**src/rtl/alu32_sequencer.sv**
```systemverilog
// alu32_sequencer: runs 32-bit operations as two or three passes through an
// external 16-bit combinational ALU, returning a registered 32-bit result and
// sequencer-computed Z/S/C/V flags over a req/ready/valid handshake.
// Optional build macro ALU32_SEQ_PERF_EN adds saturating perf_cnt (completed
// operations) and fix_cnt (carry/borrow fix-up passes) outputs.
module alu32_sequencer #(
  parameter int W   = 16,
  parameter int OPW = 4
) (
  input  logic           clk,
  input  logic           rst,
  input  logic           req,
  input  logic [OPW-1:0] op,
  input  logic [2*W-1:0] a,
  input  logic [2*W-1:0] b,
  output logic           ready,
  output logic           valid,
  output logic [2*W-1:0] result,
  output logic           zf,
  output logic           sf,
  output logic           cf,
  output logic           vf,
  output logic [3:0]     fsel,
  output logic [W-1:0]   abus,
  output logic [W-1:0]   bbus,
  output logic           cin,
  input  logic [W-1:0]   fout,
  input  logic           z,
  input  logic           s,
  input  logic           c,
  input  logic           v
`ifdef ALU32_SEQ_PERF_EN
  ,
  output logic [15:0]    perf_cnt,
  output logic [15:0]    fix_cnt
`endif
);

  // ALU function codes
  localparam logic [3:0] F_TSA = 4'h0;
  localparam logic [3:0] F_INC = 4'h1;
  localparam logic [3:0] F_DEC = 4'h2;
  localparam logic [3:0] F_ADD = 4'h3;
  localparam logic [3:0] F_SUB = 4'h4;
  localparam logic [3:0] F_AND = 4'h5;
  localparam logic [3:0] F_OR  = 4'h6;
  localparam logic [3:0] F_XOR = 4'h7;
  localparam logic [3:0] F_NOT = 4'h8;
  localparam logic [3:0] F_RLC = 4'hC;
  localparam logic [3:0] F_RRC = 4'hD;

  typedef enum logic [3:0] {
    K_TSA, K_ADD, K_SUB, K_AND, K_OR, K_XOR, K_NOT, K_SHL, K_SHR, K_ASR
  } kind_t;

  typedef enum logic [2:0] {S_IDLE, S_P1, S_P2, S_FIX, S_DONE} state_t;

  state_t         state;
  kind_t          kind_q;
  logic [2*W-1:0] a_q, b_q;
  logic [W-1:0]   p1_q, p2_q;     // ALU output captured leaving P1 / P2
  logic           c1_q, c2_q;     // ALU carry captured leaving P1 / P2

  logic           hi_first, uses_b, is_shift, need_fix;
  logic [3:0]     pass_fn;
  logic [2*W-1:0] fin_result;
  logic           fin_cf, fin_vf, hi_carry, hi_wrap;

  // The ALU's own Z/S/V describe a single 16-bit pass; 32-bit flags are
  // rebuilt here, so those inputs are intentionally left unconsumed.
  logic unused_alu_flags;
  assign unused_alu_flags = ^{z, s, v};

  function automatic kind_t decode_op(input logic [OPW-1:0] o);
    case (o)
      OPW'(1): return K_ADD;
      OPW'(2): return K_SUB;
      OPW'(3): return K_AND;
      OPW'(4): return K_OR;
      OPW'(5): return K_XOR;
      OPW'(6): return K_NOT;
      OPW'(7): return K_SHL;
      OPW'(8): return K_SHR;
      OPW'(9): return K_ASR;
      default: return K_TSA;  // unused codes behave as transfer
    endcase
  endfunction

  // Right shifts walk from the high word down so the carry chains MSB->LSB.
  assign hi_first = (kind_q == K_SHR) || (kind_q == K_ASR);
  assign is_shift = hi_first || (kind_q == K_SHL);
  assign uses_b   = (kind_q == K_ADD) || (kind_q == K_SUB) || (kind_q == K_AND) ||
                    (kind_q == K_OR)  || (kind_q == K_XOR);
  // A low-word carry/borrow is folded into the high word by one INC/DEC pass.
  assign need_fix = ((kind_q == K_ADD) || (kind_q == K_SUB)) && c1_q;

  // ALU drive: pure function of state and latched operands; idle drives TSA 0.
  always_comb begin
    // NOTE: every output gets a default first so no path can infer a latch.
    fsel    = F_TSA;
    abus    = '0;
    bbus    = '0;
    cin     = 1'b0;
    pass_fn = F_TSA;
    case (kind_q)
      K_ADD:        pass_fn = F_ADD;
      K_SUB:        pass_fn = F_SUB;
      K_AND:        pass_fn = F_AND;
      K_OR:         pass_fn = F_OR;
      K_XOR:        pass_fn = F_XOR;
      K_NOT:        pass_fn = F_NOT;
      K_SHL:        pass_fn = F_RLC;
      K_SHR, K_ASR: pass_fn = F_RRC;
      default:      pass_fn = F_TSA;
    endcase
    case (state)
      S_P1: begin
        fsel = pass_fn;
        abus = hi_first ? a_q[2*W-1:W] : a_q[W-1:0];
        bbus = uses_b ? b_q[W-1:0] : '0;
        cin  = (kind_q == K_ASR) ? a_q[2*W-1] : 1'b0;
      end
      S_P2: begin
        fsel = pass_fn;
        abus = hi_first ? a_q[W-1:0] : a_q[2*W-1:W];
        bbus = uses_b ? b_q[2*W-1:W] : '0;
        cin  = is_shift ? c1_q : 1'b0;
      end
      S_FIX: begin
        fsel = (kind_q == K_SUB) ? F_DEC : F_INC;
        abus = p2_q;
      end
      default: ;
    endcase
  end

  // Final 32-bit result and carry/overflow, valid in the cycle that enters DONE.
  always_comb begin
    fin_result = {fout, p1_q};
    if (state == S_P2 && hi_first) fin_result = {p1_q, fout};
    hi_carry = (state == S_FIX) ? c2_q : c;
    hi_wrap  = (state == S_FIX) &&
               ((kind_q == K_ADD) ? (p2_q == {W{1'b1}}) : (p2_q == '0));
    fin_cf = 1'b0;
    fin_vf = 1'b0;
    case (kind_q)
      K_ADD: begin
        fin_cf = hi_carry | hi_wrap;
        fin_vf = (a_q[2*W-1] == b_q[2*W-1]) && (fin_result[2*W-1] != a_q[2*W-1]);
      end
      K_SUB: begin
        fin_cf = hi_carry | hi_wrap;
        fin_vf = (a_q[2*W-1] != b_q[2*W-1]) && (fin_result[2*W-1] != a_q[2*W-1]);
      end
      K_SHL: begin
        fin_cf = a_q[2*W-1];
        fin_vf = a_q[2*W-1] ^ fin_result[2*W-1];
      end
      K_SHR: begin
        fin_cf = a_q[0];
        fin_vf = a_q[2*W-1];
      end
      K_ASR: fin_cf = a_q[0];
      default: ;
    endcase
  end

  // Sequencer FSM with registered handshake, result and flags.
  always_ff @(posedge clk or posedge rst) begin
    if (rst) begin
      state  <= S_IDLE;
      kind_q <= K_TSA;
      a_q    <= '0;
      b_q    <= '0;
      p1_q   <= '0;
      p2_q   <= '0;
      c1_q   <= 1'b0;
      c2_q   <= 1'b0;
      ready  <= 1'b1;
      valid  <= 1'b0;
      result <= '0;
      zf     <= 1'b0;
      sf     <= 1'b0;
      cf     <= 1'b0;
      vf     <= 1'b0;
    end else begin
      // NOTE: non-blocking assignments so every register samples pre-edge values.
      case (state)
        S_IDLE: begin
          valid <= 1'b0;
          if (req) begin
            kind_q <= decode_op(op);
            a_q    <= a;
            b_q    <= b;
            ready  <= 1'b0;
            state  <= S_P1;
          end
        end
        S_P1: begin
          p1_q  <= fout;
          c1_q  <= c;
          state <= S_P2;
        end
        S_P2: begin
          p2_q <= fout;
          c2_q <= c;
          if (need_fix) begin
            state <= S_FIX;
          end else begin
            state  <= S_DONE;
            valid  <= 1'b1;
            result <= fin_result;
            zf     <= (fin_result == '0);
            sf     <= fin_result[2*W-1];
            cf     <= fin_cf;
            vf     <= fin_vf;
          end
        end
        S_FIX: begin
          state  <= S_DONE;
          valid  <= 1'b1;
          result <= fin_result;
          zf     <= (fin_result == '0);
          sf     <= fin_result[2*W-1];
          cf     <= fin_cf;
          vf     <= fin_vf;
        end
        S_DONE: begin
          valid <= 1'b0;
          ready <= 1'b1;
          state <= S_IDLE;
        end
        default: state <= S_IDLE;
      endcase
    end
  end

`ifdef ALU32_SEQ_PERF_EN
  // Saturating counters of completion strobes and fix-up passes.
  always_ff @(posedge clk or posedge rst) begin
    if (rst) begin
      perf_cnt <= '0;
      fix_cnt  <= '0;
    end else begin
      if (valid && perf_cnt != 16'hFFFF) perf_cnt <= perf_cnt + 16'd1;
      if (state == S_FIX && fix_cnt != 16'hFFFF) fix_cnt <= fix_cnt + 16'd1;
    end
  end
`endif

endmodule

```
**config.mk**
```make
export PLATFORM = ihp-sg13g2
export DESIGN_NAME = alu32_sequencer
export DESIGN_NICKNAME = d
export VERILOG_FILES = /design/src/rtl/alu32_sequencer.sv
export SDC_FILE = /design/constraint.sdc
export NUM_CORES = 1
export LEC_CHECK = 0
export ABC_AREA = 0
export BUFFER_PORTS_ARGS = -buffer_cell sg13g2_buf_1
export CORE_UTILIZATION = 49
export CTS_CLUSTER_DIAMETER = 30
export DETAILED_ROUTE_END_ITERATION = 16
export PLACE_DENSITY = 0.87
export SLEW_MARGIN = 0
export SYNTH_ARGS = -nofsm -noshare
export SYNTH_HDL_FRONTEND = slang
export SYNTH_SLANG_ARGS = --single-unit
```
**constraint.sdc**
```tcl
create_clock -name clk -period 3.9 [get_ports clk]
set_input_delay 1.17 -clock clk [delete_from_list [all_inputs] [get_ports clk]]
set_output_delay 1.17 -clock clk [all_outputs]
set_load 0.05 [all_outputs]
```
# Word-level counts from Yosys, hierarchy flattened

Memory sizes are Yosys's and may differ from the RTL's. A register that Yosys moved wholly into a read port is not among the register bits.
Index checks and enable logic that the tools add are counted.

Bits in registers: 139
ROM bits: 128
Input bits: 91
Output and inout port bits: 75
Memories: 2

Eq/ne operators: 18
Muxes and demuxes: 33
Bitwise logic cells: 2
Reductions and logical operators: 25

Memory list:

| memory           | depth | bits a word | rd ports | clocked after Yosys merged registers in | wr ports | RTL line | text |
|---|---|---|---|---|---|---|---|
| (name not given) | 16    | 4           | 1        | 1                                       | 0        | 75       | `case (o)` |
| (name not given) | 16    | 4           | 1        | 0                                       | 0        | 105      | `case (kind_q)` |

Operator list:

| operator               | number |
|---|---|
| $mux W16               | 4 |
| $mux W32               | 2 |
| $pmux W32 S2           | 1 |
| $pmux W16 S3           | 1 |
| $logic_not A32 Y1      | 1 |
| $pmux W16 S2           | 1 |
| $eq A16 B16 Y1 const B | 1 |
| $logic_not A16 Y1      | 1 |
| $eq A4 B3 Y1 const B   | 3 |
| $pmux W1 S2            | 6 |
| $pmux W3 S4            | 1 |
| $mux W1                | 10 |
| $eq A4 B2 Y1 const B   | 2 |
| $eq A4 B4 Y1 const B   | 2 |
| $pmux W4 S2            | 1 |
| $reduce_and A2 Y1      | 4 |
| $reduce_or A2 Y1       | 4 |
| $eq A3 B2 Y1 const B   | 2 |
| $logic_or A1 B1 Y1     | 6 |
| $mux W3                | 2 |
| $pmux W1 S3            | 2 |
| $logic_and A1 B1 Y1    | 5 |
| $eq A4 B1 Y1 const B   | 1 |
| $ne A2 B2 Y1 const B   | 2 |
| other kinds (11)       | 13 |

# Logic depth before layout (Yosys ltp)

Gate-level depths: netlist (run 1).

Word-level depth: 9
Depth in mapped cells: 8
Depth with buffers taken out: 5

# Least setup slack after synthesis (run 1)

No wires, ideal clock.

Path kind: register to output
Start point: register kind_q[2]
End point: output port abus[10]
Data arrival time: 1.131 ns
Required time: 2.730 ns
Slack: 1.599 ns
Stages on the path, launching flop included: 9
Buffers on the path: 3
Path through: dfrbpq_1 -> buf_8 -> nor2_2 -> nand2_2 -> mux2_1 -> buf_8 -> buf_16 -> a22oi_1 -> nand2_1

Longest elaborated chain between the ends: 4

RTL lines:

| item                               | RTL line | text |
|---|---|---|
| start: declaration                 | 59       | `kind_t kind_q;` |
| $eq A4 B4 Y1                       | 90       | `assign hi_first = (kind_q == K_SHR) \|\| (kind_q == K_ASR);` |
| $logic_or A1 B1 Y1 (*)             | 90       |  |
| $mux W16, on equally long branches | 125, 119 |  |
| $pmux W16 S3 (*)                   | 116      | `case (state)` |
| end: declaration                   | 24       | `output logic [W-1:0] abus,` |

Mark *: on every way between the ends. The rest lies on a longest branch, timed or not.

# Worst setup path after layout (run 1)

Start point: register state[0]
End point: output port bbus[3]

Longest elaborated chain between the ends: 2

RTL lines:

| item                                                | RTL line | text |
|---|---|---|
| start: declaration                                  | 58       | `state_t state;` |
| start signal: assignment                            | 171      | `state <= S_IDLE;` |
| start signal: assignment                            | 196      | `state <= S_P1;` |
| start signal: assignment                            | 202      | `state <= S_P2;` |
| $eq A3 B2 Y1 / $eq A3 B1 Y1 (equally long branches) | 116      |  |
| $pmux W16 S2 (*)                                    | 116      |  |
| end: declaration                                    | 25       | `output logic [W-1:0] bbus,` |

Marks and branches as above.

==> out/results.tsv, run 1 <==
metric	value	unit
core_area	24400	µm²
final_layout_size_suffix_gt1_frac	0.0659	
hold_end	ready$_DFFE_PP1P_	
die_w	193	µm
antenna_found_initial	0	
crit_arrival	2.03	ns
num_vias	4782	
worstSetupPathType	flop to output port	
drv_fanout	1	
max-vdd-ir-drop	3570	µV
wl_per_cell	30.4	µm
grt_usage	0.0864	
num_tap_cells	0	
initial_utilization	0.501	
drt-pass1-iter-count	4	
finalWorstPathRequiredPeriod	3.20	ns
finalSetupViolCount	0	
clk_latency	0.37	ns
root_buffer	buf_8	
fmax	0.312	GHz
n_fill_cell	1127	
finalWorstSetupSlack	0.696	ns
dp.cells	726	
worstSetupEndpointType	output port	
post-cts-setup-buffers	0	
rsz0062_at_grt	false	
ff2ff_setup_slack	1.99	ns
grt_overflow_total	0	
drt_wl_total	24000	µm
dieArea	37200	µm²
rows	41	
cp_max_fo	8	
hp-start	ready$_DFFE_PP1P_	
tightestPinTransition	0.595	ns
cts_tree	built	
final_cell_mix	buf_1 (228), mux2_1 (164), dfrbpq_1 (142), nand2_1 (43), a22oi_1 (35)	
synth_area	12200	µm²
final_common_cell	buf_1	
max_slew_margin	0.763	
min_path_type	flop to flop	
grt_first_pass_wirelength	36300	µm
cp-start-kind	flop	
numCtsBuffers	49	
leakage	721	nW
globalplace.congestion	0.574	
drtIter0Drc	228	
timing.final.crit_share	0.821	
slew_violations	0	
netlist_instances	539	
ys_seq_elements	142	
layout.nets	868	
h-tree-depth	5	
io_buffers	162	
drc	0	
antennaDiodeCount	0	
fp.dieH	193	µm
synth.distinct_cells	30	
dp_slack	1.08	ns
cp.required	2.73	ns
fin_skew	0.00607	ns
ant_nets	0	
cap_violations	0	
clk_pin_slew	0.03	ns
clock_path_buffers	3	
violations	max-fanout violations	
reg2reg_from	kind_q[2]$_DFFE_PP0P_	
rr_worst_depth	6	
cts.repair.resized	0	
rr_endpoint	result[18]$_DFFE_PP0P_	
yosysSeqAreaShare	0.569	
power_density	482	nW/µm²
dp_hpwl	18800	µm
whs_path_depth	2	
status	finished, violations left	
grt_pass1_vias	5054	
post_dp_cell_area	13300	µm²
grt_max_degree	17	
syn_area_per_cell	22.7	µm²
stdcell_count	789	
hold_viol	0	
area_growth	21.9	%
stdcell_area	14900	µm²
cts_hold_buf	0	
ys.warnings.count	1	
ios	166	
synthFlopType	dfrbpq_1	
clock-sinks	142	
totalNegativeSetupSlack	0	ns
detail_route.vias_per_cell	6.06	
syn_nets	630	
==> report_power, final <==
| group | switching (mW) | internal, mW |
|---|---|---|
| Combinational | 1.26 | 0.879 |
| Sequential | 0.321 | 2.97 |
| Clock | 0.526 | 1.23 |
==> area by class of cell <==
| type | count | area, µm² | share of cell area |
|---|---|---|---|
| Sequential cell | 142 | 6960 | 0.467 |
| Multi-Input combinational cell | 346 | 4660 | 0.313 |
| Inverter | 10 | 54.4 | 0.00365 |
| Clock buffer | 49 | 1500 | 0.101 |
| Timing Repair Buffer | 228 | 1650 | 0.111 |
| Clock inverter | 14 | 76.2 | 0.00511 |
==> flip-flops by register name, summed over array words and instances (netlist names) <==
register,count
a_q,32
b_q,32
result,32
p1_q,16
p2_q,16
kind_q,4
state,3
c1_q,1
c2_q,1
cf,1
ready,1
valid,1
vf,1
zf,1
==> metal layers <==
metal   routed length [µm]  global-route usage
Metal4                 422            0.000959
Metal5                   0                   0
Metal2               12300               0.206
Metal3               11200               0.144
==> logic make-up (layout without fill, tap and decap cells) <==
family | Yosys count | in the layout | synth area share
compound gates | 59 | 59 | 0.0511
simple gates | 121 | 121 | 0.0846
flops | 142 | 142 | 0.569
buf+inv | 51 | 301 | 0.0498
mux | 164 | 164 | 0.243
xor+xnor | 2 | 2 | 0.00237
==> synthesized netlist by cell type (2+ instances only) <==
master	number	share of area
mux2_1	164	0.24
dfrbpq_1	142	0.57
nand2_1	43	0.026
a22oi_1	35	0.031
nor2_1	25	0.015
buf_2	17	0.013
nor4_1	16	0.014
o21ai_1	11	0.0082
buf_1	10	0.0059
inv_1	10	0.0045
a21oi_1	7	0.0052
buf_8	7	0.014
nand2b_1	7	0.0052
nand3_1	7	0.0052
nand4_1	6	0.0053
nor2b_1	6	0.0045
buf_4	5	0.0059
nor3_1	4	0.0030
a21o_1	3	0.0031
a221oi_1	3	0.0036
buf_16	2	0.0074
==> stage by stage <==
step,util,hold slack [ns],power (mW)
final,0.611,0.296,7.19
after detailed placement,0.546,0.288,5.46
after floorplan,-,0.292,5.02
after global routing,0.611,0.310,7.49
after global placement,0.546,0.275,5.40
after CTS,0.611,0.294,7.22
==> worst max-delay path, cell delays in order (launching register included) <==
cell      delay (ns)
dfrbpq_1        0.21
inv_1           0.10
nor3_1          0.33
buf_1           0.25
buf_1           0.22
buf_1           0.18
a22oi_1         0.09
nor2_1          0.07
buf_1           0.22
==> how the worst max path moves through the flow <==
stage,start,cells past startpoint,end
floorplan,rst,1,a_q[0]$_DFFE_PP0P_
global placement,state[0]$_DFFE_PP0P_,8,bbus[15]
detailed placement,state[0]$_DFFE_PP0P_,8,bbus[3]
CTS,state[0]$_DFFE_PP0P_,8,bbus[3]
global route,state[0]$_DFFE_PP0P_,8,bbus[2]
finish,state[0]$_DFFE_PP0P_,8,bbus[3]
Note: power is estimated with default switching activity, not from simulation.
==> run 2: changes to the inputs <==
- CORE_UTILIZATION: 49 -> 55
- PLACE_DENSITY: 0.87 -> 0.92
- clock period: 3.9 -> 3.2 ns (I/O delays scaled with it)
==> out/results.tsv, run 2 (synthesis results as in run 1) <==
metric	value	unit
status	finished, violations left	
violations	max-fanout violations	
grt_first_pass_wirelength	39200	µm
combPwrFrac	0.300	
seq_power_share	0.457	
dieArea	33900	µm²
whs	0.299	ns
area_growth	21.9	%
io_buffers	162	
ios	166	
cts_tree	built	
post_dp_cell_area	13300	µm²
clkPwrFrac	0.243	
final_common_cell	buf_1	
cp.required	2.24	ns
totalNegativeSetupSlack	0	ns
cp_max_fo	8	
cts.repair.resized	0	
fp.dieH	184	µm
final_layout_size_suffix_gt1_frac	0.0724	
dp_hpwl	19900	µm
globalplace.congestion	0.571	
detail_route.vias_per_cell	6.39	
worstSetupEndpointType	output port	
drv_fanout	1	
cp.depth	8	
max-vdd-ir-drop	6650	µV
n_fill_cell	939	
top_regs	a_q (32), b_q (32), result (32)	
worstSetupPathType	flop to output port	
slowest_delay	0.36	ns
grt_overflow_total	0	
grt_usage	0.102	
stdcell_count	787	
min_path_type	flop to flop	
p_switching	2.65	mW
rows	39	
clk_latency	0.37	ns
tightestPinTransition	0.622	ns
stdcell_area	14900	µm²
power_density	593	nW/µm²
fmax	0.334	GHz
die_w	184	µm
wl_per_cell	32.7	µm
crit_path_frequent_cell	buf_1	
rsz0062_at_grt	false	
grt_pass1_vias	5330	
crit_buf_inv	4	
numCtsBuffers	49	
drtIter0Drc	368	
initial_utilization	0.558	
drc	0	
slowest_stage	nor3_1	
slew_violations	0	
clock_path_buffers	3	
final_cell_mix	buf_1 (222), mux2_1 (164), dfrbpq_1 (142), nand2_1 (43), a22oi_1 (35)	
antenna_found_initial	0	
path_cells	inv_1, nor3_1, mux2_1, buf_1, buf_1, a22oi_1, nand2_1, buf_1	
timing.final.crit_share	0.935	
switching_share	0.300	
h-tree-depth	5	
internal_power	6.19	mW
drt-pass1-iter-count	4	
total_power	8.85	mW
ant_nets	0	
antennaDiodeCount	0	
drt_wl_total	25700	µm
finalWorstPathRequiredPeriod	2.99	ns
num_tap_cells	0	
num_vias	5030	
hold_viol	0	
whs_path_depth	2	
grt_max_degree	17	
cts_hold_buf	0	
core_area	21900	µm²
rr_worst_depth	6	
root_buffer	buf_8	
cp-start-kind	flop	
max_slew_margin	0.752	
leakage	567	nW
finalSetupViolCount	0	
clock-sinks	142	
clk_pin_slew	0.03	ns
fin_skew	0.00587	ns
crit_arrival	2.03	ns
layout.nets	866	
critical_path.top_delay_family	buffers and inverters	
dp.cells	724	
cap_violations	0	
post-cts-setup-buffers	0	
-- run 2: path summary, 6_finish.rpt --
| path | slack [ns] | from | end |
|---|---|---|---|
| worst max-delay path | 0.21 | state[0]$_DFFE_PP0P_ | abus[14] |
| worst min-delay path | 0.30 | ready$_DFFE_PP1P_ | ready$_DFFE_PP1P_ |
| worst max register to register | 1.27 | kind_q[2]$_DFFE_PP0P_ | result[3]$_DFFE_PP0P_ |
| worst min register to register | 0.30 | ready$_DFFE_PP1P_ | ready$_DFFE_PP1P_ |
| max in group asynchronous | 1.59 | rst | result[13]$_DFFE_PP0P_ |
| min in group asynchronous | 0.88 | rst | a_q[4]$_DFFE_PP0P_ |
-- run 2: metrics by stage --
step	util	setup slack, ns
2_1_floorplan	-	0.795
3_3_place_gp	0.607	0.650
3_5_place_dp	0.607	0.612
4_1_cts	0.679	0.188
5_1_grt	0.679	0.0360
6_report	0.679	0.207
-- run 2: final cells by class --
| class | count | area, µm² | share of cell area |
|---|---|---|---|
| clock buffer | 49 | 1500 | 0.101 |
| clock inverter | 14 | 76.2 | 0.00511 |
| multi-input combinational | 346 | 4660 | 0.313 |
| timing repair buffer | 226 | 1650 | 0.111 |
| sequential | 142 | 6960 | 0.467 |
| inverter | 10 | 56.2 | 0.00377 |
-- run 2: per-layer routing --
layer,part of all wire,global-route usage,wire [µm],vias to the layer above
Metal1,-,-,-,2534
Metal2,0.54,0.266,13800,2344
Metal3,0.42,0.150,10900,152
Metal4,0.040,0.00662,1040,0
Metal5,0,0,0,-
-- run 2: tightest hold or removal path: cells and delay by family, from the launching register on --
family	cells	cell delay, ns
flops	1	0.17
buf+inv	1	0.04
compound gates	1	0.05
-- run 2: power by group through the flow --
stage | Sequential (mW) | Combinational, mW | Clock, mW
2_1_floorplan | 4.25 | 1.85 | 0
3_3_place_gp | 4.00 | 2.55 | 0
3_5_place_dp | 4.05 | 2.64 | 0
4_1_cts | 4.05 | 2.66 | 2.16
5_1_grt | 4.12 | 2.83 | 2.26
6_report | 4.04 | 2.65 | 2.15
==> run 3: changes to the inputs <==
==> constraint.sdc (replaced) <==
create_clock -name clk -period 3.2 [get_ports clk]
set_input_delay 0.16 -clock clk [delete_from_list [all_inputs] [get_ports clk]]
set_output_delay 0.16 -clock clk [all_outputs]
set_load 0.05 [all_outputs]
==> out/results.tsv, run 3 (synthesis results as in run 1) <==
metric	value	unit
status	finished, violations left	
violations	max-fanout violations	
clk_latency	0.37	ns
num_tap_cells	0	
fin_skew	0.0211	ns
drv_fanout	1	
cap_violations	0	
grt_max_degree	17	
grt_first_pass_wirelength	43700	µm
cp-start-kind	flop	
rows	39	
metal3_usage	0.162	
core_area	21900	µm²
wl_per_cell	33.9	µm
timing.final.crit_share	0.717	
crit_arrival	2.14	ns
wl_metal4	1600	µm
wl_metal2	15500	µm
clock-sinks	142	
layout.nets	933	
finalWorstSetupSlack	0.905	ns
whs_path_depth	4	
slew_violations	0	
max-vdd-ir-drop	4630	µV
grt_pass1_vias	5738	
drc	0	
h-tree-depth	5	
grt_overflow_total	0	
area_growth	30.9	%
num_vias	5551	
finalSetupViolCount	0	
initial_utilization	0.558	
total_power	8.96	mW
cp.required	3.04	ns
ios	166	
cts_tree	built	
antenna_found_initial	0	
fp.dieH	184	µm
tightestPinTransition	0.485	ns
finalWorstPathRequiredPeriod	2.30	ns
die_w	184	µm
totalNegativeSetupSlack	0	ns
power_density	559	nW/µm²
final_cell_mix	buf_1 (223), mux2_1 (164), dfrbpq_1 (142), dlygate4sd3_1 (68), nand2_1 (43)	
route.metal3.wl	11900	µm
rsz0062_at_grt	false	
clk_pin_slew	0.03	ns
worstSetupEndpointType	output port	
grt_use_metal4	0.00874	
top_usage_layer	Metal2	
fmax	0.436	GHz
rr_worst_depth	8	
leakage	532	nW
ant_nets	0	
io_buffers	162	
grt_usage	0.114	
min_path_type	input pin to flop	
drt-pass1-iter-count	5	
globalplace.congestion	0.570	
detail_route.vias_per_cell	6.50	
metal2_usage	0.303	
final_layout_size_suffix_gt1_frac	0.0632	
antennaDiodeCount	0	
hold_viol	0	
max_slew_margin	0.807	
final_common_cell	buf_1	
dieArea	33900	µm²
drtIter0Drc	484	
dp_slack	1.31	ns
worstSetupPathType	flop to output port	
dp_hpwl	19200	µm
cp_max_fo	8	
numCtsBuffers	49	
clock_path_buffers	3	
root_buffer	buf_8	
drt_wl_total	29000	µm
top_regs	a_q (32), b_q (32), result (32)	
final_util	0.730	
## run 3: changes by cell type in the layout (fill, tap and decap cells not counted)
cell and delta:
inv_1 +1, inv_2 -1, buf_2 -3, dlygate4sd3_1 +68, buf_4 +1, buf_1 +1
## run 3: what timing repair did
item / CTS / global route
hold buffers: 65 / 3
endpoints found under the setup margin: 0 / 0
endpoints found under the hold margin: 65 / 3
setup buffers: 0 / 0
resized for setup: 0 / 0
## run 3: critical path, cell delays in order, from the launching register on
cell,delay [ns]
dfrbpq_1,0.22
inv_1,0.10
nor3_1,0.42
mux2_1,0.22
buf_1,0.19
buf_1,0.20
a22oi_1,0.12
nand2_1,0.07
buf_1,0.22
## run 3: path summary, 6_finish.rpt
| check | start | slack [ns] | endpoint |
|---|---|---|---|
| setup / recovery | state[0]$_DFFE_PP0P_ | 0.90 | abus[1] |
| hold / removal | op[3] | 0.04 | kind_q[2]$_DFFE_PP0P_ |
| min in group asynchronous | rst | 0.15 | b_q[28]$_DFFE_PP0P_ |
| max in group asynchronous | rst | 2.14 | result[13]$_DFFE_PP0P_ |
| setup reg to reg | kind_q[1]$_DFFE_PP0P_ | 1.27 | result[16]$_DFFE_PP0P_ |
| hold reg to reg | ready$_DFFE_PP1P_ | 0.29 | ready$_DFFE_PP1P_ |
## run 3: cell type report
class | count | area (µm²)
sequential | 142 | 6960
timing repair buffer | 293 | 2750
multi-input combinational | 346 | 4660
inverter | 10 | 54.4
clock buffer | 49 | 1500
clock inverter | 14 | 76.2
fill | 820 | 5930
## run 3: power breakdown
group	total [mW]	switching [mW]	internal [mW]
Combinational	2.74	1.62	1.11
Clock	2.16	0.663	1.49
Sequential	4.06	0.437	3.63
## run 3: metal layers
layer / part of all wire / up-vias
Metal5: 0 / -
Metal1: - / 2681
Metal3: 0.41 / 234
Metal4: 0.055 / 0
Metal2: 0.54 / 2636
## run 3: through the flow
step,std cells,hold slack [ns],area [µm²]
2_1_floorplan,539,0.264,12200
3_3_place_gp,723,0.278,13300
3_5_place_dp,723,0.292,13300
4_1_cts,851,0.00154,16000
5_1_grt,854,0.0203,16000
6_report,854,0.0431,16000
